This design was run with modified .lib files in place of the original ASAP7 PDK's. Gate delays, capacitances and power were changed (see the excerpt below), so these are not the results of the original ASAP7. The PDK's .lef, .gds and wire RC files are unchanged.

<file path="config.mk">
export PLATFORM = asap7
export DESIGN_NAME = mux16_rr_arbiter
export DESIGN_NICKNAME = d
export VERILOG_FILES = /design/src/rtl/mux16_rr_arbiter_pkg.sv /design/src/rtl/mux16_rr_arbiter_mux.sv /design/src/rtl/mux16_rr_arbiter.sv
export SDC_FILE = /design/constraint.sdc
export NUM_CORES = 1
export LEC_CHECK = 0
export BUFFER_PORTS_ARGS = -buffer_cell BUFx2_ASAP7_75t_R
export CORE_MARGIN = 1.2
export CORE_UTILIZATION = 40
export CORNER = TC
export CTS_BUF_LIST = BUFx16f_ASAP7_75t_R
export DETAILED_ROUTE_END_ITERATION = 12
export PLACE_DENSITY = 0.66
export SLEW_MARGIN = 10
export SYNTH_ARGS = -nofsm -noshare
export SYNTH_HDL_FRONTEND = slang
export SYNTH_SLANG_ARGS = --single-unit
export TC_NLDM_LIB_FILES = /design/modified/asap7sc7p5t_AO_RVT_TT_nldm_211120.lib /design/modified/asap7sc7p5t_INVBUF_RVT_TT_nldm_220122.lib /design/modified/asap7sc7p5t_OA_RVT_TT_nldm_211120.lib /design/modified/asap7sc7p5t_SIMPLE_RVT_TT_nldm_211120.lib /design/modified/asap7sc7p5t_SEQ_RVT_TT_nldm_220123.lib
</file>
<file path="constraint.sdc">
# times in ps, capacitances in fF
create_clock -name clk -period 660 [get_ports clk]
set_clock_uncertainty 20 [all_clocks]
set_input_delay 33 -clock clk [delete_from_list [all_inputs] [get_ports clk]]
set_output_delay 33 -clock clk [all_outputs]
set_load 5 [all_outputs]
</file>
<file path="src/rtl/mux16_rr_arbiter_pkg.sv">
// mux16_rr_arbiter_pkg: shared constants, FSM encoding and lane-slice helper
// for the 16-lane round-robin mux arbiter.
package mux16_rr_arbiter_pkg;
    localparam int DW   = 16;
    localparam int NREQ = 16;
    localparam int SELW = 4;

    typedef enum logic {
        IDLE = 1'b0,
        HOLD = 1'b1
    } state_t;

    // Base bit index of lane k inside the packed request data bus.
    function automatic int lane_base(input int k);
        return k * DW;
    endfunction
endpackage

</file>
<file path="src/rtl/mux16_rr_arbiter_mux.sv">
// mux_16x1: 16-bit wide, 16:1 select mux.
// Ports: a0..a15 data inputs, s 4-bit select, y selected word.
module mux_16x1
    import mux16_rr_arbiter_pkg::*;
(
    input  logic [DW-1:0]   a0,
    input  logic [DW-1:0]   a1,
    input  logic [DW-1:0]   a2,
    input  logic [DW-1:0]   a3,
    input  logic [DW-1:0]   a4,
    input  logic [DW-1:0]   a5,
    input  logic [DW-1:0]   a6,
    input  logic [DW-1:0]   a7,
    input  logic [DW-1:0]   a8,
    input  logic [DW-1:0]   a9,
    input  logic [DW-1:0]   a10,
    input  logic [DW-1:0]   a11,
    input  logic [DW-1:0]   a12,
    input  logic [DW-1:0]   a13,
    input  logic [DW-1:0]   a14,
    input  logic [DW-1:0]   a15,
    input  logic [SELW-1:0] s,
    output logic [DW-1:0]   y
);
    always_comb begin
        case (s)
            4'd0:    y = a0;
            4'd1:    y = a1;
            4'd2:    y = a2;
            4'd3:    y = a3;
            4'd4:    y = a4;
            4'd5:    y = a5;
            4'd6:    y = a6;
            4'd7:    y = a7;
            4'd8:    y = a8;
            4'd9:    y = a9;
            4'd10:   y = a10;
            4'd11:   y = a11;
            4'd12:   y = a12;
            4'd13:   y = a13;
            4'd14:   y = a14;
            default: y = a15;
        endcase
    end
endmodule

</file>
<file path="src/rtl/mux16_rr_arbiter.sv">
// mux16_rr_arbiter: round-robin arbiter sharing one 16:1 mux between 16 lanes,
// with a registered valid/ready output stage and a one-cycle grant pulse.
// Ports: clk, rst_n (async active-low); req_i/req_data_i requester side;
// gnt_o one-hot grant pulse; out_data_o/out_valid_o/out_ready_i/out_src_o
// output stage; busy_o activity flag.
module mux16_rr_arbiter
    import mux16_rr_arbiter_pkg::*;
(
    input  logic                 clk,
    input  logic                 rst_n,
    input  logic [NREQ-1:0]      req_i,
    input  logic [NREQ*DW-1:0]   req_data_i,
    output logic [NREQ-1:0]      gnt_o,
    output logic [DW-1:0]        out_data_o,
    output logic                 out_valid_o,
    input  logic                 out_ready_i,
    output logic [SELW-1:0]      out_src_o,
    output logic                 busy_o
);
    state_t          state, state_next;
    logic [SELW-1:0] last_q, start, off, sel;
    logic [NREQ-1:0] eligible;
    logic [DW-1:0]   mux_out;
    logic            any, load;

    // A lane granted last cycle still has req high with stale data; skip it.
    assign eligible = req_i & ~gnt_o;
    assign any      = |eligible;

    // Search starts one past the previous winner; the lowest eligible offset
    // from that point wins, so the 4-bit sum wraps naturally modulo 16.
    always_comb begin
        start = last_q + 4'd1;
        off   = '0;
        for (int i = NREQ - 1; i >= 0; i--)
            if (eligible[SELW'(int'(start) + i)]) off = SELW'(i);
        sel = start + off;
    end

    mux_16x1 u_mux (
        .a0  (req_data_i[lane_base(0)  +: DW]),
        .a1  (req_data_i[lane_base(1)  +: DW]),
        .a2  (req_data_i[lane_base(2)  +: DW]),
        .a3  (req_data_i[lane_base(3)  +: DW]),
        .a4  (req_data_i[lane_base(4)  +: DW]),
        .a5  (req_data_i[lane_base(5)  +: DW]),
        .a6  (req_data_i[lane_base(6)  +: DW]),
        .a7  (req_data_i[lane_base(7)  +: DW]),
        .a8  (req_data_i[lane_base(8)  +: DW]),
        .a9  (req_data_i[lane_base(9)  +: DW]),
        .a10 (req_data_i[lane_base(10) +: DW]),
        .a11 (req_data_i[lane_base(11) +: DW]),
        .a12 (req_data_i[lane_base(12) +: DW]),
        .a13 (req_data_i[lane_base(13) +: DW]),
        .a14 (req_data_i[lane_base(14) +: DW]),
        .a15 (req_data_i[lane_base(15) +: DW]),
        .s   (sel),
        .y   (mux_out)
    );

    always_ff @(posedge clk or negedge rst_n)
        if (!rst_n) state <= IDLE;
        else        state <= state_next;

    // A stalled HOLD stays put; otherwise a load keeps/enters HOLD.
    always_comb begin
        state_next = load ? HOLD : (state == HOLD && !out_ready_i) ? HOLD : IDLE;
    end

    always_comb begin
        out_valid_o = (state == HOLD);
        load        = any && (state == IDLE || out_ready_i);
        busy_o      = out_valid_o || (|req_i);
    end

    always_ff @(posedge clk or negedge rst_n) begin
        if (!rst_n) begin
            gnt_o      <= '0;
            out_data_o <= '0;
            out_src_o  <= '0;
            last_q     <= 4'hF;
        end else begin
            gnt_o <= load ? (NREQ'(1) << sel) : '0;
            if (load) begin
                out_data_o <= mux_out;
                out_src_o  <= sel;
                last_q     <= sel;
            end
        end
    end
endmodule

</file>
<file path="asap7_excerpts/config.mk">
# Excerpt of asap7/config.mk
# The design's config.mk overrides what is set with ?=.
export DONT_USE_CELLS          = *x1p*_ASAP7* *xp*_ASAP7*
export DONT_USE_CELLS          += SDF* ICG*
export MIN_ROUTING_LAYER       ?= M2
export MIN_CLK_ROUTING_LAYER   ?= M4
export MAX_ROUTING_LAYER       ?= M7
</file>
<file path="asap7_excerpts/tech.lef">
# Excerpt of asap7/lef/asap7_tech_1x_201209.lef
LAYER M2
  TYPE ROUTING ;
  DIRECTION HORIZONTAL ;
  WIDTH 0.018 ;
  PITCH 0.045 0.036 ;
END M2
LAYER M3
  TYPE ROUTING ;
  DIRECTION VERTICAL ;
  PITCH 0.036 ;
  WIDTH 0.018 ;
END M3
LAYER M4
  TYPE ROUTING ;
  DIRECTION HORIZONTAL ;
  PITCH 0.048 ;
  WIDTH 0.024 ;
END M4
LAYER M5
  TYPE ROUTING ;
  DIRECTION VERTICAL ;
  PITCH 0.048 ;
  WIDTH 0.024 ;
END M5
LAYER M6
  TYPE ROUTING ;
  DIRECTION HORIZONTAL ;
  PITCH 0.064 ;
  WIDTH 0.032 ;
END M6
LAYER M7
  TYPE ROUTING ;
  DIRECTION VERTICAL ;
  PITCH 0.064 ;
  WIDTH 0.032 ;
  TYPE ROUTING ;
  DIRECTION VERTICAL ;
END M7
# Excerpt of asap7/lef/asap7sc7p5t_28_R_1x_220121a.lef
SITE asap7sc7p5t
  CLASS CORE ;
  SIZE 0.054 BY 0.270 ;
END asap7sc7p5t
</file>
<file path="asap7_excerpts/setRC.tcl">
# Excerpt of asap7/setRC.tcl
# kohm/um and fF/um, for estimates until the routed wires are extracted.
set_layer_rc -layer M2 -resistance 4.62311E-02 -capacitance 1.84542E-01
set_layer_rc -layer M3 -resistance 3.63251E-02 -capacitance 1.53955E-01
set_layer_rc -layer M4 -resistance 2.03083E-02 -capacitance 1.89434E-01
set_layer_rc -layer M5 -resistance 1.93005E-02 -capacitance 1.71593E-01
set_layer_rc -layer M6 -resistance 1.18619E-02 -capacitance 1.76146E-01
set_layer_rc -layer M7 -resistance 1.25311E-02 -capacitance 1.47030E-01
set_wire_rc -signal -resistance 3.23151E-02 -capacitance 1.73323E-01
set_wire_rc -clock -resistance 5.13971E-02 -capacitance 1.44549E-01
</file>
<file path="asap7_excerpts/modified/cells.lib">
/* modified .lib: these are not the original PDK's values */
/* Excerpt of the modified library that the flow read. It holds, for a selection of cell families,
   the type with the most instances after synthesis of the first run. It also covers part of the
   worst setup path after synthesis of the first run. Some of that path's arcs have their delay
   table, with only the index points near the path's slews and loads. Where several tables fit an
   arc's edges, the slowest sets its delay; tables that set no delay on this path are left out.
   Further tables are examples, with their first few index points only. All files have the units and
   conditions of the first. Everything else is left out. */
/* /design/modified/asap7sc7p5t_AO_RVT_TT_nldm_211120.lib (modified) */
library (asap7sc7p5t_AO_RVT_TT_nldm_211120) {
  delay_model : table_lookup;
  capacitive_load_unit (1,ff);
  leakage_power_unit : "1pW";
  time_unit : "1ps";
  voltage_unit : "1V";
  input_threshold_pct_fall : 50;
  input_threshold_pct_rise : 50;
  nom_voltage : 0.7;
  output_threshold_pct_fall : 50;
  output_threshold_pct_rise : 50;
  slew_lower_threshold_pct_fall : 10;
  slew_lower_threshold_pct_rise : 10;
  slew_upper_threshold_pct_fall : 90;
  slew_upper_threshold_pct_rise : 90;
  lu_table_template (delay_template_7x7_x1) {
    variable_1 : input_net_transition;
    variable_2 : total_output_net_capacitance;
  }
  power_lut_template (power_template_7x7_x1) {
    variable_1 : input_transition_time;
    variable_2 : total_output_net_capacitance;
  }
  cell (AO221x1_ASAP7_75t_R) {
    area : 0.1458;
    pin (Y) {
      direction : output;
      function : "(A1 * A2) + (B1 * B2) + (C)";
      timing () {
        related_pin : "A1";
        timing_sense : positive_unate;
        timing_type : combinational;
        when : "(A2 * B1 * !B2 * !C)";
        cell_fall (delay_template_7x7_x1) {
          index_1 ("5, 10");
          index_2 ("0.72, 1.44");
          values ( \
            "25.0608, 28.1628", \
            "26.1065, 29.2131" \
          );
        }
      }
    }
    pin (A1) {
      direction : input;
      capacitance : 0.57573;
    }
    pin (A2) {
      direction : input;
      capacitance : 0.533879;
    }
    pin (B1) {
      direction : input;
      capacitance : 0.63176;
    }
    pin (B2) {
      direction : input;
      capacitance : 0.591644;
    }
    pin (C) {
      direction : input;
      capacitance : 0.587623;
    }
  }
  cell (AO32x1_ASAP7_75t_R) {
    area : 0.11664;
    leakage_power () {
      value : 141.548;
    }
    pin (Y) {
      direction : output;
      function : "(A1 * A2 * A3) + (B1 * B2)";
      internal_power () {
        related_pin : "B2";
        when : "(!A1 * !A2 * !A3 * B1)";
        rise_power (power_template_7x7_x1) {
          index_1 ("5, 10, 20");
          index_2 ("0.72, 1.44, 2.88");
          values ( \
            "0.124307, 0.128815, 0.133461", \
            "0.121253, 0.125709, 0.130472", \
            "0.116566, 0.119895, 0.123415" \
          );
        }
      }
    }
    pin (A1) {
      direction : input;
      capacitance : 0.612927;
    }
    pin (A2) {
      direction : input;
      capacitance : 0.508584;
    }
    pin (A3) {
      direction : input;
      capacitance : 0.567699;
    }
    pin (B1) {
      direction : input;
      capacitance : 0.540522;
    }
    pin (B2) {
      direction : input;
      capacitance : 0.489382;
    }
  }
}
/* /design/modified/asap7sc7p5t_INVBUF_RVT_TT_nldm_220122.lib (modified) */
library (asap7sc7p5t_INVBUF_RVT_TT_nldm_211120) {
  lu_table_template (delay_template_7x7_x1) {
    variable_1 : input_net_transition;
    variable_2 : total_output_net_capacitance;
  }
  cell (BUFx2_ASAP7_75t_R) {
    area : 0.0729;
    leakage_power () {
      value : 199.182;
    }
    pin (Y) {
      direction : output;
      function : "A";
    }
    pin (A) {
      direction : input;
      capacitance : 0.55565;
    }
  }
  cell (BUFx3_ASAP7_75t_R) {
    area : 0.08748;
    pin (Y) {
      direction : output;
      function : "A";
      timing () {
        related_pin : "A";
        timing_sense : positive_unate;
        timing_type : combinational;
        cell_fall (delay_template_7x7_x1) {
          index_1 ("5, 10");
          index_2 ("5.76, 11.52");
          values ( \
            "16.7428, 21.6638", \
            "17.9995, 22.9372" \
          );
        }
      }
    }
    pin (A) {
      direction : input;
      capacitance : 0.654774;
    }
  }
  cell (INVx1_ASAP7_75t_R) {
    area : 0.04374;
    leakage_power () {
      value : 62.9253;
    }
    pin (Y) {
      direction : output;
      function : "!A";
      timing () {
        related_pin : "A";
        timing_sense : negative_unate;
        timing_type : combinational;
        cell_rise (delay_template_7x7_x1) {
          index_1 ("20, 40, 80");
          index_2 ("0.72, 1.44");
          values ( \
            "6.02846, 7.93967", \
            "8.15875, 10.7633", \
            "10.9636, 14.6241" \
          );
        }
      }
    }
    pin (A) {
      direction : input;
      capacitance : 0.526939;
    }
  }
}
/* /design/modified/asap7sc7p5t_OA_RVT_TT_nldm_211120.lib (modified) */
library (asap7sc7p5t_OA_RVT_TT_nldm_211120) {
  lu_table_template (delay_template_7x7_x1) {
    variable_1 : input_net_transition;
    variable_2 : total_output_net_capacitance;
  }
  cell (OA211x2_ASAP7_75t_R) {
    area : 0.11664;
    leakage_power () {
      value : 174.291;
    }
    pin (Y) {
      direction : output;
      function : "(A1 * B * C) + (A2 * B * C)";
    }
    pin (A1) {
      direction : input;
      capacitance : 0.458806;
    }
    pin (A2) {
      direction : input;
      capacitance : 0.485894;
    }
    pin (B) {
      direction : input;
      capacitance : 0.370183;
    }
    pin (C) {
      direction : input;
      capacitance : 0.380187;
    }
  }
  cell (OAI21x1_ASAP7_75t_R) {
    area : 0.11664;
    pin (Y) {
      direction : output;
      function : "(!A1 * !A2) + (!B)";
      timing () {
        related_pin : "A1";
        timing_sense : negative_unate;
        timing_type : combinational;
        cell_rise (delay_template_7x7_x1) {
          index_1 ("5, 10, 20");
          index_2 ("5.76, 11.52, 23.04");
          values ( \
            "16.8139, 29.3035, 54.2468", \
            "17.6793, 30.1899, 55.1212", \
            "19.528, 31.9836, 56.9414" \
          );
        }
      }
    }
    pin (A1) {
      direction : input;
      capacitance : 1.04566;
    }
    pin (A2) {
      direction : input;
      capacitance : 0.895347;
    }
    pin (B) {
      direction : input;
      capacitance : 1.17565;
    }
  }
}
/* /design/modified/asap7sc7p5t_SIMPLE_RVT_TT_nldm_211120.lib (modified) */
library (asap7sc7p5t_SIMPLE_RVT_TT_nldm_211120) {
  lu_table_template (delay_template_7x7_x1) {
    variable_1 : input_net_transition;
    variable_2 : total_output_net_capacitance;
  }
  power_lut_template (power_template_7x7_x1) {
    variable_1 : input_transition_time;
    variable_2 : total_output_net_capacitance;
  }
  cell (AND2x2_ASAP7_75t_R) {
    area : 0.08748;
    pin (Y) {
      direction : output;
      function : "(A * B)";
      timing () {
        related_pin : "B";
        timing_sense : positive_unate;
        timing_type : combinational;
        cell_fall (delay_template_7x7_x1) {
          index_1 ("20, 40");
          index_2 ("1.44, 2.88");
          values ( \
            "16.5733, 18.6755", \
            "20.9662, 23.1413" \
          );
        }
      }
    }
    pin (A) {
      direction : input;
      capacitance : 0.478493;
    }
    pin (B) {
      direction : input;
      capacitance : 0.521059;
    }
  }
  cell (AND3x1_ASAP7_75t_R) {
    area : 0.08748;
    leakage_power () {
      value : 177.338;
    }
    pin (Y) {
      direction : output;
      function : "(A * B * C)";
      internal_power () {
        related_pin : "C";
        rise_power (power_template_7x7_x1) {
          index_1 ("5, 10, 20");
          index_2 ("0.72, 1.44");
          values ( \
            "0.0894193, 0.0933199", \
            "0.0864788, 0.0902007", \
            "0.0821438, 0.0855207" \
          );
        }
      }
    }
    pin (A) {
      direction : input;
      capacitance : 0.583857;
    }
    pin (B) {
      direction : input;
      capacitance : 0.547485;
    }
    pin (C) {
      direction : input;
      capacitance : 0.546767;
    }
  }
  cell (FAx1_ASAP7_75t_R) {
    area : 0.20412;
    leakage_power () {
      value : 331.015;
    }
    pin (CON) {
      direction : output;
      function : "(!A * !B) + (!A * !CI) + (!B * !CI)";
    }
    pin (SN) {
      direction : output;
      function : "(A * B * !CI) + (A * !B * CI) + (!A * B * CI) + (!A * !B * !CI)";
      timing () {
        related_pin : "B";
        timing_sense : positive_unate;
        timing_type : combinational;
        when : "(A * !CI)";
        cell_fall (delay_template_7x7_x1) {
          index_1 ("10, 20");
          index_2 ("2.88, 5.76");
          values ( \
            "68.2871, 114.297", \
            "70.6288, 116.714" \
          );
        }
      }
    }
    pin (A) {
      direction : input;
      capacitance : 2.11927;
    }
    pin (B) {
      direction : input;
      capacitance : 2.31618;
    }
    pin (CI) {
      direction : input;
      capacitance : 1.73357;
    }
  }
  cell (NAND2x1_ASAP7_75t_R) {
    area : 0.08748;
    leakage_power () {
      value : 104.008;
    }
    pin (Y) {
      direction : output;
      function : "(!A) + (!B)";
      timing () {
        related_pin : "A";
        timing_sense : negative_unate;
        timing_type : combinational;
        cell_rise (delay_template_7x7_x1) {
          index_1 ("5, 10, 20");
          index_2 ("0.72, 1.44, 2.88");
          values ( \
            "9.6507, 12.4074, 17.7842", \
            "11.246, 14.0932, 19.4521", \
            "14.6482, 17.4417, 22.8669" \
          );
        }
      }
    }
    pin (A) {
      direction : input;
      capacitance : 1.25753;
    }
    pin (B) {
      direction : input;
      capacitance : 1.25772;
    }
  }
  cell (NOR2x1_ASAP7_75t_R) {
    area : 0.08748;
    leakage_power () {
      value : 128.839;
    }
    pin (Y) {
      direction : output;
      function : "(!A * !B)";
      timing () {
        related_pin : "A";
        timing_sense : negative_unate;
        timing_type : combinational;
        cell_rise (delay_template_7x7_x1) {
          index_1 ("5, 10");
          index_2 ("0.72, 1.44, 2.88");
          values ( \
            "8.73638, 11.3774, 16.5801", \
            "10.1517, 12.8136, 18.0434" \
          );
        }
      }
    }
    pin (A) {
      direction : input;
      capacitance : 1.27173;
    }
    pin (B) {
      direction : input;
      capacitance : 1.29182;
    }
  }
  cell (OR2x2_ASAP7_75t_R) {
    area : 0.08748;
    pin (Y) {
      direction : output;
      function : "(A) + (B)";
      timing () {
        related_pin : "A";
        timing_sense : positive_unate;
        timing_type : combinational;
        cell_fall (delay_template_7x7_x1) {
          index_1 ("5, 10, 20");
          index_2 ("1.44, 2.88, 5.76");
          values ( \
            "11.8788, 13.63, 16.5249", \
            "12.5799, 14.3259, 17.2279", \
            "13.9074, 15.6545, 18.5545" \
          );
        }
      }
    }
    pin (A) {
      direction : input;
      capacitance : 0.648598;
    }
    pin (B) {
      direction : input;
      capacitance : 0.666578;
    }
  }
  cell (OR4x1_ASAP7_75t_R) {
    area : 0.10206;
    leakage_power () {
      value : 101.263;
    }
    pin (Y) {
      direction : output;
      function : "(A) + (B) + (C) + (D)";
    }
    pin (A) {
      direction : input;
      capacitance : 0.763104;
    }
    pin (B) {
      direction : input;
      capacitance : 0.706374;
    }
    pin (C) {
      direction : input;
      capacitance : 0.701155;
    }
    pin (D) {
      direction : input;
      capacitance : 0.726057;
    }
  }
  cell (TIEHIx1_ASAP7_75t_R) {
    area : 0.04374;
    leakage_power () {
      value : 1.25387;
    }
    pin (H) {
      direction : output;
      function : "1";
    }
  }
  cell (XNOR2x2_ASAP7_75t_R) {
    area : 0.16038;
    leakage_power () {
      value : 482.535;
    }
    pin (Y) {
      direction : output;
      function : "(A * B) + (!A * !B)";
      timing () {
        related_pin : "B";
        timing_sense : negative_unate;
        timing_type : combinational;
        when : "!A";
        cell_fall (delay_template_7x7_x1) {
          index_1 ("10, 20, 40");
          index_2 ("5.76, 11.52");
          values ( \
            "40.6622, 49.9186", \
            "43.0395, 52.2969", \
            "46.5621, 55.8201" \
          );
        }
      }
    }
    pin (A) {
      direction : input;
      capacitance : 1.11855;
    }
    pin (B) {
      direction : input;
      capacitance : 1.0814;
    }
  }
}
/* /design/modified/asap7sc7p5t_SEQ_RVT_TT_nldm_220123.lib (modified) */
library (asap7sc7p5t_SEQ_RVT_TT_nldm_220123) {
  lu_table_template (delay_template_7x7) {
    variable_1 : input_net_transition;
    variable_2 : total_output_net_capacitance;
  }
  power_lut_template (passive_power_template_7x1) {
    variable_1 : input_transition_time;
  }
  cell (DFFASRHQNx1_ASAP7_75t_R) {
    area : 0.37908;
    leakage_power () {
      value : 415.519;
    }
    pin (QN) {
      direction : output;
      function : "IQN";
      timing () {
        related_pin : "CLK";
        timing_sense : non_unate;
        timing_type : rising_edge;
        cell_fall (delay_template_7x7) {
          index_1 ("5, 10");
          index_2 ("0.72, 1.44");
          values ( \
            "39.7604, 44.1811", \
            "41.0611, 45.492" \
          );
        }
      }
    }
    pin (CLK) {
      direction : input;
      capacitance : 0.532334;
      internal_power () {
        when : "(!D * !RESETN * !SETN * !QN)";
        rise_power (passive_power_template_7x1) {
          index_1 ("5, 10");
          values ( \
            "0.461934, 0.456907" \
          );
        }
      }
    }
    pin (D) {
      direction : input;
      capacitance : 0.645931;
    }
    pin (RESETN) {
      direction : input;
      capacitance : 0.850758;
    }
    pin (SETN) {
      direction : input;
      capacitance : 1.24137;
    }
    ff (IQN,IQNN) {
      clear : "!SETN";
      clocked_on : "CLK";
      next_state : "!D";
      preset : "!RESETN";
    }
  }
}
</file>
Results with the modified .lib:
# Use of the excerpt's cells after synthesis of the first run

Cells by type:

| cell             | count | total area (um^2) |
|---|---|---|
| AND3x1           | 74    | 6.474 |
| AND2x2           | 70    | 6.124 |
| AO32x1           | 52    | 6.065 |
| INVx1            | 46    | 2.012 |
| AO221x1          | 42    | 6.124 |
| DFFASRHQNx1      | 41    | 15.542 |
| NAND2x1          | 41    | 3.587 |
| OR4x1            | 37    | 3.776 |
| BUFx2            | 37    | 2.697 |
| OA211x2          | 35    | 4.082 |
| NOR2x1           | 27    | 2.362 |
| OR2x2            | 18    | 1.575 |
| BUFx3            | 17    | 1.487 |
| XNOR2x2          | 9     | 1.443 |
| OAI21x1          | 8     | 0.933 |
| FAx1             | 1     | 0.204 |
| TIEHIx1          | 1     | 0.044 |
| other types (31) | 221   | 27.512 |
| total            | 777   | 92.044 |

# Cell delays on the worst setup path before layout of the first run

OpenSTA, ideal clock, no wires.

Kind: register to register
Launch clock arrival: 0.0 ps

Arc by arc:

| cell        | timing arc | edges        | input slew (ps) | fanout | load (fF) | cell delay (ps) |
|---|---|---|---|---|---|---|
| DFFASRHQNx1 | CLK -> QN  | rise -> fall | 0.0             | 1      | 1.25      | 41.7 |
| BUFx6f      | A -> Y     | fall -> fall | 19.8            | 9      | 8.03      | 18.4 |
| OAI21x1     | A1 -> Y    | fall -> rise | 10.3            | 10     | 7.39      | 21.3 |
| XNOR2x2     | B -> Y     | rise -> fall | 39.3            | 10     | 9.00      | 51.6 |
| AND2x2      | B -> Y     | fall -> fall | 33.0            | 4      | 2.30      | 20.7 |
| AO22x1      | B2 -> Y    | fall -> fall | 9.0             | 2      | 1.92      | 26.3 |
| OR2x2       | A -> Y     | fall -> fall | 16.6            | 2      | 1.75      | 13.8 |
| OR4x1       | B -> Y     | fall -> fall | 6.3             | 1      | 0.58      | 17.2 |
| AO221x1     | A1 -> Y    | fall -> fall | 6.7             | 2      | 1.23      | 27.6 |
| AO21x1      | A2 -> Y    | fall -> fall | 13.6            | 1      | 0.65      | 18.4 |
| BUFx3       | A -> Y     | fall -> fall | 8.3             | 5      | 6.22      | 18.0 |
| FAx1        | B -> SN    | fall -> fall | 13.7            | 7      | 4.57      | 96.2 |
| INVx1       | A -> Y     | fall -> rise | 79.7            | 1      | 0.59      | 10.3 |
| AND4x1      | A -> Y     | rise -> rise | 12.0            | 3      | 1.46      | 22.0 |
| BUFx2       | A -> Y     | rise -> rise | 14.6            | 10     | 5.32      | 21.4 |
| AND2x2      | B -> Y     | rise -> rise | 20.0            | 8      | 4.61      | 21.4 |
| BUFx2       | A -> Y     | rise -> rise | 17.5            | 10     | 5.43      | 22.2 |
| AO221x1     | A2 -> Y    | rise -> rise | 20.4            | 1      | 0.68      | 25.6 |
| AO21x1      | A1 -> Y    | rise -> rise | 11.6            | 1      | 0.81      | 16.3 |
| OA31x2      | A1 -> Y    | rise -> rise | 10.2            | 1      | 0.65      | 15.1 |

Arrival time: 525.5 ps
Required time: 626.1 ps
Setup slack: 100.6 ps

Results with the modified .lib:
==> metrics.csv, run 1 <==
stage;metric;value;unit
global_routing;grt_max_degree;45;
timing;fmax;1570;MHz
clock_tree;h-tree-depth;2;
finish;fillCellCount;1351;
routing;drtAntennaViolNets;0;
routing;first_iter_violations;317;
placed_design;portBuffers;312;
timing;slew_headroom;47.4;%
floorplanning;rows;55;
clock_tree;clk_pin_slew;10;ps
floorplanning;fp.coreArea;225;um2
clock_tree;cts_hold_buf;0;
routing;wl_m2;1160;um
routing;viasPerCell;8.59;
timing;rsz0062_at_grt;no;
finish;seq_area;15.5;um2
finish;multiInputGateArea;68.7;um2
yosys;syn_area;92.0;um2
critical_path;worstPathRequired;657;ps
critical_path;r2r_start;last_q[2];
min_path;hold_start;out_ready_i;
clock_tree;cts_setup_buffers;0;
critical_path;worst-path-buf-inv;2;
routing;route.m4.wl;733;um
critical_path;cp-startpoint;last_q[2];
yosys;ys_seq_elements;41;
floorplanning;initial_core_util;41.0;%
clock_tree;cts.sinks;41;
yosys;synth_top_area_share;16.9;%
global_routing;grt_pass1_wl;5470;um
critical_path;slowest_delay;66;ps
yosys;ys_types;48;
routing;vias;10300;
placed_design;dp_hpwl;3090;um
clock_tree;cts_tree;built;
finish;area_delta_synth_final;27.7;%
routing;first_pass_iters;4;
yosys;yosysTopAreaCell;DFFASRHQNx1;
yosys;synthesis.instances;777;
floorplanning;die_h;17.6;um
timing;tightest_slew;168;ps
critical_path;critPathSlowestCell;DFFASRHQNx1;
finish;fin_nets;1361;
flow_run;maxCapViolations;0;
global_routing;grt-ovfl-total;0;
routing;wl_per_cell;3.21;um
floorplanning;die_area;309;um2
routing;wl_m3;1720;um
floorplanning;pin_count;313;
routing;drc;0;
finish;drive_gt1_share;49.6;%
yosys;postSynthAreaPerCell;0.118;um2
timing;finalSetupViolCount;0;
status;outcome;completed;
yosys;yosys_warnings;1;
critical_path;endpoint_kind;flop;
critical_path;cp_max_fo;22;
yosys;yosysSeqAreaShare;16.9;%
clock_tree;insertion_delay;31;ps
critical_path;cp.arrival;634;ps
critical_path;crit_path_start_kind;flop;
yosys;synth_area_leaders;DFFASRHQNx1, AND3x1, AO221x1;
clock_tree;cts_buffers;5;
critical_path;critPathKind;reg2reg;
clock_tree;cts_resized;0;
clock_tree;ctsLongestPathBuffers;2;
timing;hold_viol;0;
timing;period_share;96.6;%
placed_design;gp_congestion;0.612;
critical_path;crit_family;simple AND/OR/NAND/NOR gates;
yosys;synth-main-ff-cell;DFFASRHQNx1;
timing;drv_slew;0;
yosys;async_reset_ff_share;100;%
routing;wirelength;3830;um
timing;finalSetupTns;0;ps
finish;diodes;0;
clock_tree;clockRootBuffer;BUFx16f;
timing;fin_crit;637;ps
floorplanning;die_w;17.6;um
global_routing;grt_pass1_vias;9194;
min_path;min_path_type;in2reg;
global_routing;track_usage;14.4;%
critical_path;crit_chain;OR3x1, XNOR2x1, NOR2x1, AO22x1, NOR2x1, NAND2x1, AO221x1, AO21x1, FAx1, BUFx3, INVx1, AND4x1, AND2x2, AND3x1, AO221x1, OR5x1, OA31x2;
[per-layer routing]
layer | part of all wire, % | vias up | GRT usage [%]
M3 | 45 | 1173 | 27.8
M5 | 5.7 | 6 | 4.94
M4 | 19 | 171 | 8.98
M6 | 0 | 0 | 0
M1 | - | 3599 | -
M7 | 0 | - | 0
M2 | 30 | 5329 | 29.2
[cells by family after synthesis]
group / synth area share, %
xor+xnor: 2.47
simple gates: 36.8
fa+ha+maj: 0.222
compound gates: 35.1
other cells: 0.0475
flops: 16.9
buf+inv: 8.44
[worst min-delay path: cells and delay by family]
kind / cells / cell delay, ps
compound gates: 1 / 16
buf+inv: 2 / 16
[cell type report]
class / instances / area share (%)
clock buffers: 5 / 1.36
clock inverters: 3 / 0.633
inverters: 47 / 1.76
multi-input cells: 624 / 58.4
flip-flops and latches: 41 / 13.2
well taps: 110 / 2.73
tie cells: 41 / 1.53
repair buffers: 325 / 20.3
[state kept, by name, indices dropped and copies added (netlist names)]
name and count:
gnt_o 16, out_data_o 16, last_q 4, out_src_o 4
out_valid_o 1
[stage by stage]
stage                     hold slack (ps)  area (um2)  util (%)  std cells  worst slack (ps)
after floorplan                     -7.27        93.8         -        817               101
after global placement               19.9         115      51.3       1188              47.1
after detailed placement             19.9         115      51.3       1188              40.2
after CTS                            4.64         118      52.3       1196              36.9
after global routing                 5.60         118      52.3       1196              10.0
final                                5.00         118      52.3       1196              22.5
[cell usage in the layout, fill, tap and decap left out, types with 41 or more instances in the layout]
cell type	Yosys	layout
INVx1	46	46
NAND2x1	41	41
AND3x1	74	74
AO21x1	45	45
BUFx2	37	312
AO221x1	42	42
TIEHIx1	1	41
DFFASRHQNx1	41	41
AO32x1	52	52
AND2x2	70	70
[worst paths after layout]
check / endpoint / slack, ps / cells after the start
max reg2reg: out_data_o[7] / 23 / 17
min in group asynchronous: out_data_o[3] / 13 / 1
min reg2reg: out_src_o[3] / 19 / 1
min: out_valid_o / 5 / 3
max: out_data_o[7] / 23 / 17
max in group asynchronous: last_q[1] / 539 / 1
[cell usage after synthesis (13+ instances only)]
| master | n |
|---|---|
| OA31x2 | 16 |
| BUFx2 | 37 |
| AO32x1 | 52 |
| INVx1 | 46 |
| NOR2x1 | 27 |
| OR4x1 | 37 |
| BUFx3 | 17 |
| AND2x2 | 70 |
| OA21x2 | 27 |
| AND4x1 | 15 |
| NAND2x1 | 41 |
| OR3x1 | 34 |
| NAND3x1 | 13 |
| AO221x1 | 42 |
| OA211x2 | 35 |
| OR2x2 | 18 |
| AND3x1 | 74 |
| DFFASRHQNx1 | 41 |
| AO21x1 | 45 |
Power of run 1 is not shown: default switching activity piles up to over one toggle a cycle in this logic, so the estimate is an artifact.
==> inputs of run 2 (changes only) <==
--- a/config.mk
+++ b/config.mk
@@ -7,11 +7,11 @@
 export LEC_CHECK = 0
 export BUFFER_PORTS_ARGS = -buffer_cell BUFx2_ASAP7_75t_R
 export CORE_MARGIN = 1.2
-export CORE_UTILIZATION = 40
+export CORE_UTILIZATION = 45
 export CORNER = TC
-export CTS_BUF_LIST = BUFx16f_ASAP7_75t_R
+export CTS_BUF_LIST = BUFx4_ASAP7_75t_R BUFx8_ASAP7_75t_R BUFx16f_ASAP7_75t_R
 export DETAILED_ROUTE_END_ITERATION = 12
-export PLACE_DENSITY = 0.66
+export PLACE_DENSITY = 0.73
 export SLEW_MARGIN = 10
 export SYNTH_ARGS = -nofsm -noshare
 export SYNTH_HDL_FRONTEND = slang
Results with the modified .lib:
==> run 2 against run 1 <==
  * Die area fell by 9.6%
  * Global-route usage rose by 1.0 points
  * Utilization rose by 5.7 points
  * Critical path type unchanged
  * Sequential share of layout area rose by 0.15 points
  * Critical path depth rose by 1
==> metrics.csv, run 2 (same netlist as run 1, synthesis figures left out) <==
stage;metric;value;unit
routing;wl_m2;1120;um
routing;highest_layer;M5;
flow_run;maxCapViolations;0;
routing;drtAntennaViolNets;0;
placed_design;gp_congestion;0.631;
timing;finalSetupTns;0;ps
floorplanning;die_h;16.7;um
clock_tree;h-tree-depth;2;
global_routing;track_usage;15.4;%
timing;rsz0062_at_grt;no;
global_routing;grt_pass1_wl;5390;um
floorplanning;fp.coreArea;200;um2
routing;first_pass_iters;4;
global_routing;grt_pass1_vias;9140;
timing;finalSetupViolCount;0;
critical_path;worstPathRequired;672;ps
clock_tree;cts_tree;built;
critical_path;critPathKind;reg2reg;
finish;fillCellCount;1216;
min_path;hold_start;out_ready_i;
timing;drv_slew;0;
clock_tree;cts_setup_buffers;0;
clock_tree;clockRootBuffer;BUFx4;
routing;wl_per_cell;3.14;um
critical_path;r2r_start;last_q[0];
global_routing;grt_max_degree;45;
floorplanning;rows;52;
floorplanning;pin_count;313;
clock_tree;cts.sinks;41;
min_path;holdPathStages;4;
routing;wl_m3;1650;um
critical_path;cp.arrival;637;ps
timing;slew_headroom;47.4;%
routing;drc;0;
finish;drive_gt1_share;50.0;%
clock_tree;cts_resized;0;
status;outcome;completed;
timing;tightest_slew;168;ps
routing;route.m4.wl;734;um
timing;hold_viol;0;
finish;multiInputGateArea;68.7;um2
global_routing;grt-ovfl-total;0;
min_path;worstHoldEndpoint;out_valid_o;
timing;fin_crit;625;ps
finish;fin_util;58.1;%
critical_path;endpoint_kind;flop;
finish;largestRegisters;gnt_o (16), out_data_o (16);
clock_tree;cts_hold_buf;4;
critical_path;r2r_slack;35;ps
clock_tree;ctsLongestPathBuffers;2;
critical_path;crit_path_start_kind;flop;
placed_design;portBuffers;312;
timing;fmax;1600;MHz
finish;layout_commonest_cell;BUFx2;
finish;seq_area;15.5;um2
finish;fin_nets;1368;
clock_tree;clk_pin_slew;21;ps
finish;final_cell_mix;BUFx2, AND3x1, AND2x2, AO32x1, INVx1;
floorplanning;die_area;279;um2
routing;wirelength;3750;um
critical_path;ff2ff_path_depth;18;
floorplanning;die_w;16.7;um
routing;first_iter_violations;399;
min_path;min_path_type;in2reg;
placed_design;dp_hpwl;3020;um
critical_path;r2r_end;out_data_o[14];
timing;period_share;94.7;%
finish;area_delta_synth_final;26.3;%
floorplanning;initial_core_util;46.0;%
routing;vias;10500;
critical_path;cp_max_fo;26;
clock_tree;insertion_delay;43;ps
routing;viasPerCell;8.75;
clock_tree;cts_buffers;5;
finish;diodes;0;
==> run 2: final cells by class <==
class                           instances  share of cell area (%)
Inverter                               47                    1.78
Tap cell                              104                    2.61
Clock inverter                          3                   0.213
Sequential cell                        41                    13.4
Multi-Input combinational cell        624                    59.1
Timing Repair Buffer                  332                    21.0
Clock buffer                            5                   0.439
Tie cell                               41                    1.54
==> run 2: critical path: stages, from the launching register on <==
cell	delay (ps)
DFFASRHQNx1	62
XOR2x2	61
INVx1	37
NAND2x1	37
OR3x1	12
AND5x1	27
AND3x1	17
AO221x1	27
AO21x1	39
FAx1	28
XOR2x2	38
NOR3x1	21
NOR2x1	17
BUFx3	29
AND3x1	31
AND3x1	36
AO32x1	30
AO21x1	16
OA31x2	16
==> run 2: how the worst max path moves through the flow <==
stage,startpoint,cells after the start,end
6_report,last_q[0],18,out_data_o[14]
5_1_grt,last_q[0],18,out_data_o[14]
4_1_cts,last_q[0],18,out_data_o[14]
3_5_place_dp,last_q[0],18,out_data_o[14]
3_3_place_gp,last_q[0],17,out_data_o[7]
2_1_floorplan,last_q[1],19,out_data_o[14]
==> run 2: layer usage <==
layer	vias up	track usage [%]
M3	1330	28.7
M2	5315	32.0
M7	-	0
M4	213	8.97
M1	3614	-
M5	0	6.38
M6	0	0
==> run 2: stage by stage <==
step / hold slack [ps] / std cells / worst slack, ps / cell area [um2]
floorplan: -7.27 / 817 / 101 / 93.8
global placement: 19.8 / 1180 / 51.5 / 115
detailed placement: 20.2 / 1180 / 45.5 / 115
CTS: 0.451 / 1192 / 43.6 / 116
global route: 0.482 / 1197 / 20.2 / 116
finish: 1.13 / 1197 / 34.7 / 116
Power of run 2 is left out for the same reason.
==> inputs of run 3 (changes only) <==
--- a/config.mk
+++ b/config.mk
@@ -5,13 +5,14 @@
 export SDC_FILE = /design/constraint.sdc
 export NUM_CORES = 1
 export LEC_CHECK = 0
+export ABC_AREA = 1
 export BUFFER_PORTS_ARGS = -buffer_cell BUFx2_ASAP7_75t_R
 export CORE_MARGIN = 1.2
 export CORE_UTILIZATION = 45
 export CORNER = TC
 export CTS_BUF_LIST = BUFx4_ASAP7_75t_R BUFx8_ASAP7_75t_R BUFx16f_ASAP7_75t_R
 export DETAILED_ROUTE_END_ITERATION = 12
-export PLACE_DENSITY = 0.73
+export PLACE_DENSITY = 0.72
 export SLEW_MARGIN = 10
 export SYNTH_ARGS = -nofsm -noshare
 export SYNTH_HDL_FRONTEND = slang
Results with the modified .lib:
==> run 3 against run 2 <==
  * The run now ends with hold timing unresolved
  * Register-to-register slack improved by 74 ps
  * Critical path depth rose by 7
  * Non-clock buffer count rose by 2
  * Via count decreased by 2.8%
  * Area after synthesis up 13%
  * Critical path type unchanged
==> metrics.csv, run 3 <==
stage;metric;value;unit
clock_tree;clk_pin_slew;23;ps
critical_path;cp.arrival;572;ps
floorplanning;fp.coreArea;225;um2
clock_tree;cts_hold_buf;17;
routing;viasPerCell;6.36;
global_routing;grt_pass1_vias;9815;
clock_tree;clockRootBuffer;BUFx4;
clock_tree;cts_resized;0;
status;failed_checks;hold timing;
global_routing;grt_max_degree;44;
placed_design;gp_congestion;0.593;
finish;final_cell_mix;INVx1, BUFx2, OAI21x1, OAI22x1, OR3x1;
timing;hold_viol;5;
floorplanning;die_h;17.6;um
finish;fillCellCount;1363;
yosys;synth_most_common_cell;INVx1;
yosys;ys_types;29;
global_routing;grt_util_m3;28.0;%
finish;largestRegisters;gnt_o (16), out_data_o (16);
global_routing;grt_pass1_wl;5130;um
critical_path;cp_common_cell;OAI21x1;
yosys;synth-main-ff-cell;DFFASRHQNx1;
yosys;synth_top_area_share;20.6;%
global_routing;m2_usage;25.0;%
clock_tree;h-tree-depth;2;
timing;slew_headroom;31.9;%
finish;fin_nets;1764;
yosys;syn_area;104;um2
floorplanning;pin_count;313;
timing;finalSetupTns;0;ps
yosys;postSynthAreaPerCell;0.0899;um2
yosys;synthesis.instances;1154;
floorplanning;die_area;309;um2
timing;tightest_slew;218;ps
critical_path;endpoint_kind;flop;
timing;rsz0062_at_grt;no;
global_routing;grt-ovfl-total;0;
flow_run;maxCapViolations;0;
timing;fin_crit;551;ps
yosys;ys_seq_elements;41;
placed_design;portBuffers;312;
min_path;min_path_type;in2reg;
yosys;yosysSeqAreaShare;15.0;%
yosys;synth_area_leaders;INVx1, OAI22x1, DFFASRHQNx1;
global_routing;grt-busiest-layer;M3;
yosys;yosysTopAreaCell;INVx1;
critical_path;slowest_delay;81;ps
finish;area_delta_synth_final;24.1;%
timing;period_share;83.5;%
status;outcome;complete, but fails checks;
clock_tree;cts_buffers;5;
global_routing;m4_usage;7.93;%
routing;drc;0;
timing;fmax;1810;MHz
clock_tree;ctsLongestPathBuffers;2;
clock_tree;cts_tree;built;
floorplanning;die_w;17.6;um
timing;drv_slew;0;
critical_path;worstPathRequired;680;ps
timing;whs;-0.342;ps
routing;wl_per_cell;2.17;um
yosys;synth_common_cells;INVx1, OAI21x1, OAI22x1;
timing;finalSetupViolCount;0;
routing;wirelength;3470;um
critical_path;cp_max_fo;21;
finish;diodes;0;
clock_tree;cts.sinks;41;
finish;drive_gt1_share;31.3;%
critical_path;crit_path_start_kind;flop;
global_routing;track_usage;13.5;%
clock_tree;insertion_delay;43;ps
yosys;yosys_warnings;1;
yosys;async_reset_ff_share;100;%
critical_path;critPathSlowestCell;DFFASRHQNx1;
floorplanning;initial_core_util;46.2;%
critical_path;critPathKind;reg2reg;
routing;first_iter_violations;126;
placed_design;dp_hpwl;3020;um
finish;layout_commonest_cell;INVx1;
clock_tree;cts_setup_buffers;0;
routing;drtAntennaViolNets;0;
routing;vias;10200;
floorplanning;rows;55;
routing;first_pass_iters;4;
[run 3: stage by stage]
step / instance area (um2) / worst slack (ps) / util [%] / std cells / hold slack [ps]
3_3_place_gp: 126 / 129 / 56.2 / 1570 / 30.8
4_1_cts: 128 / 115 / 57.2 / 1595 / 0.0113
6_report: 129 / 109 / 57.3 / 1599 / -0.342
3_5_place_dp: 126 / 120 / 56.2 / 1570 / 30.6
5_1_grt: 129 / 87.2 / 57.3 / 1599 / 0.0532
2_1_floorplan: 105 / 208 / - / 1194 / -7.27
[run 3: kinds of logic (layout without fill, tap and decap cells)]
group | after synthesis | count (layout) | synth area share, %
other | 1 | 41 | 0.0422
AND/OR/NAND/NOR | 250 | 250 | 21.4
XOR/XNOR | 7 | 7 | 1.10
adder cells (fa/ha/maj) | 1 | 1 | 0.197
buffers and inverters | 555 | 850 | 26.8
flip-flops | 41 | 41 | 15.0
AO/OA/AOI/OAI | 299 | 299 | 35.5
[run 3: routing by layer]
| metal | share of wire, % | wire length, um |
|---|---|---|
| M5 | 6.2 | 214 |
| M7 | 0 | 0 |
| M4 | 17 | 581 |
| M2 | 29 | 1020 |
| M3 | 48 | 1660 |
| M6 | 0 | 0 |
[run 3: worst paths after layout]
check	start	endpoint	slack, ps	cells past startpoint
min in group asynchronous	rst_n	out_src_o[1]	6	2
worst min register to register	out_src_o[3]	out_src_o[3]	31	2
max in group asynchronous	rst_n	last_q[0]	552	2
worst max-delay path	last_q[0]	out_data_o[4]	109	25
worst min-delay path	req_data_i[149]	out_data_o[5]	-0.3	6
worst max register to register	last_q[0]	out_data_o[4]	109	25
[run 3: final cells by class]
class / count / area (um2) / share of cell area, %
clock buffers: 5 / 0.510 / 0.396
clock inverters: 3 / 0.452 / 0.351
multi-input cells: 557 / 60.3 / 46.9
repair buffers: 334 / 24.4 / 18.9
flip-flops and latches: 41 / 15.5 / 12.1
inverters: 508 / 22.5 / 17.5
well taps: 110 / 3.21 / 2.49
tie cells: 41 / 1.79 / 1.39
[run 3: critical path: cells and delay by family (launching register included)]
family / cells / cell delay [ps]
simple gates: 8 / 194
compound gates: 10 / 106
buf+inv: 6 / 81
flops: 1 / 81
fa+ha+maj: 1 / 54
Power of run 3 is left out for the same reason.
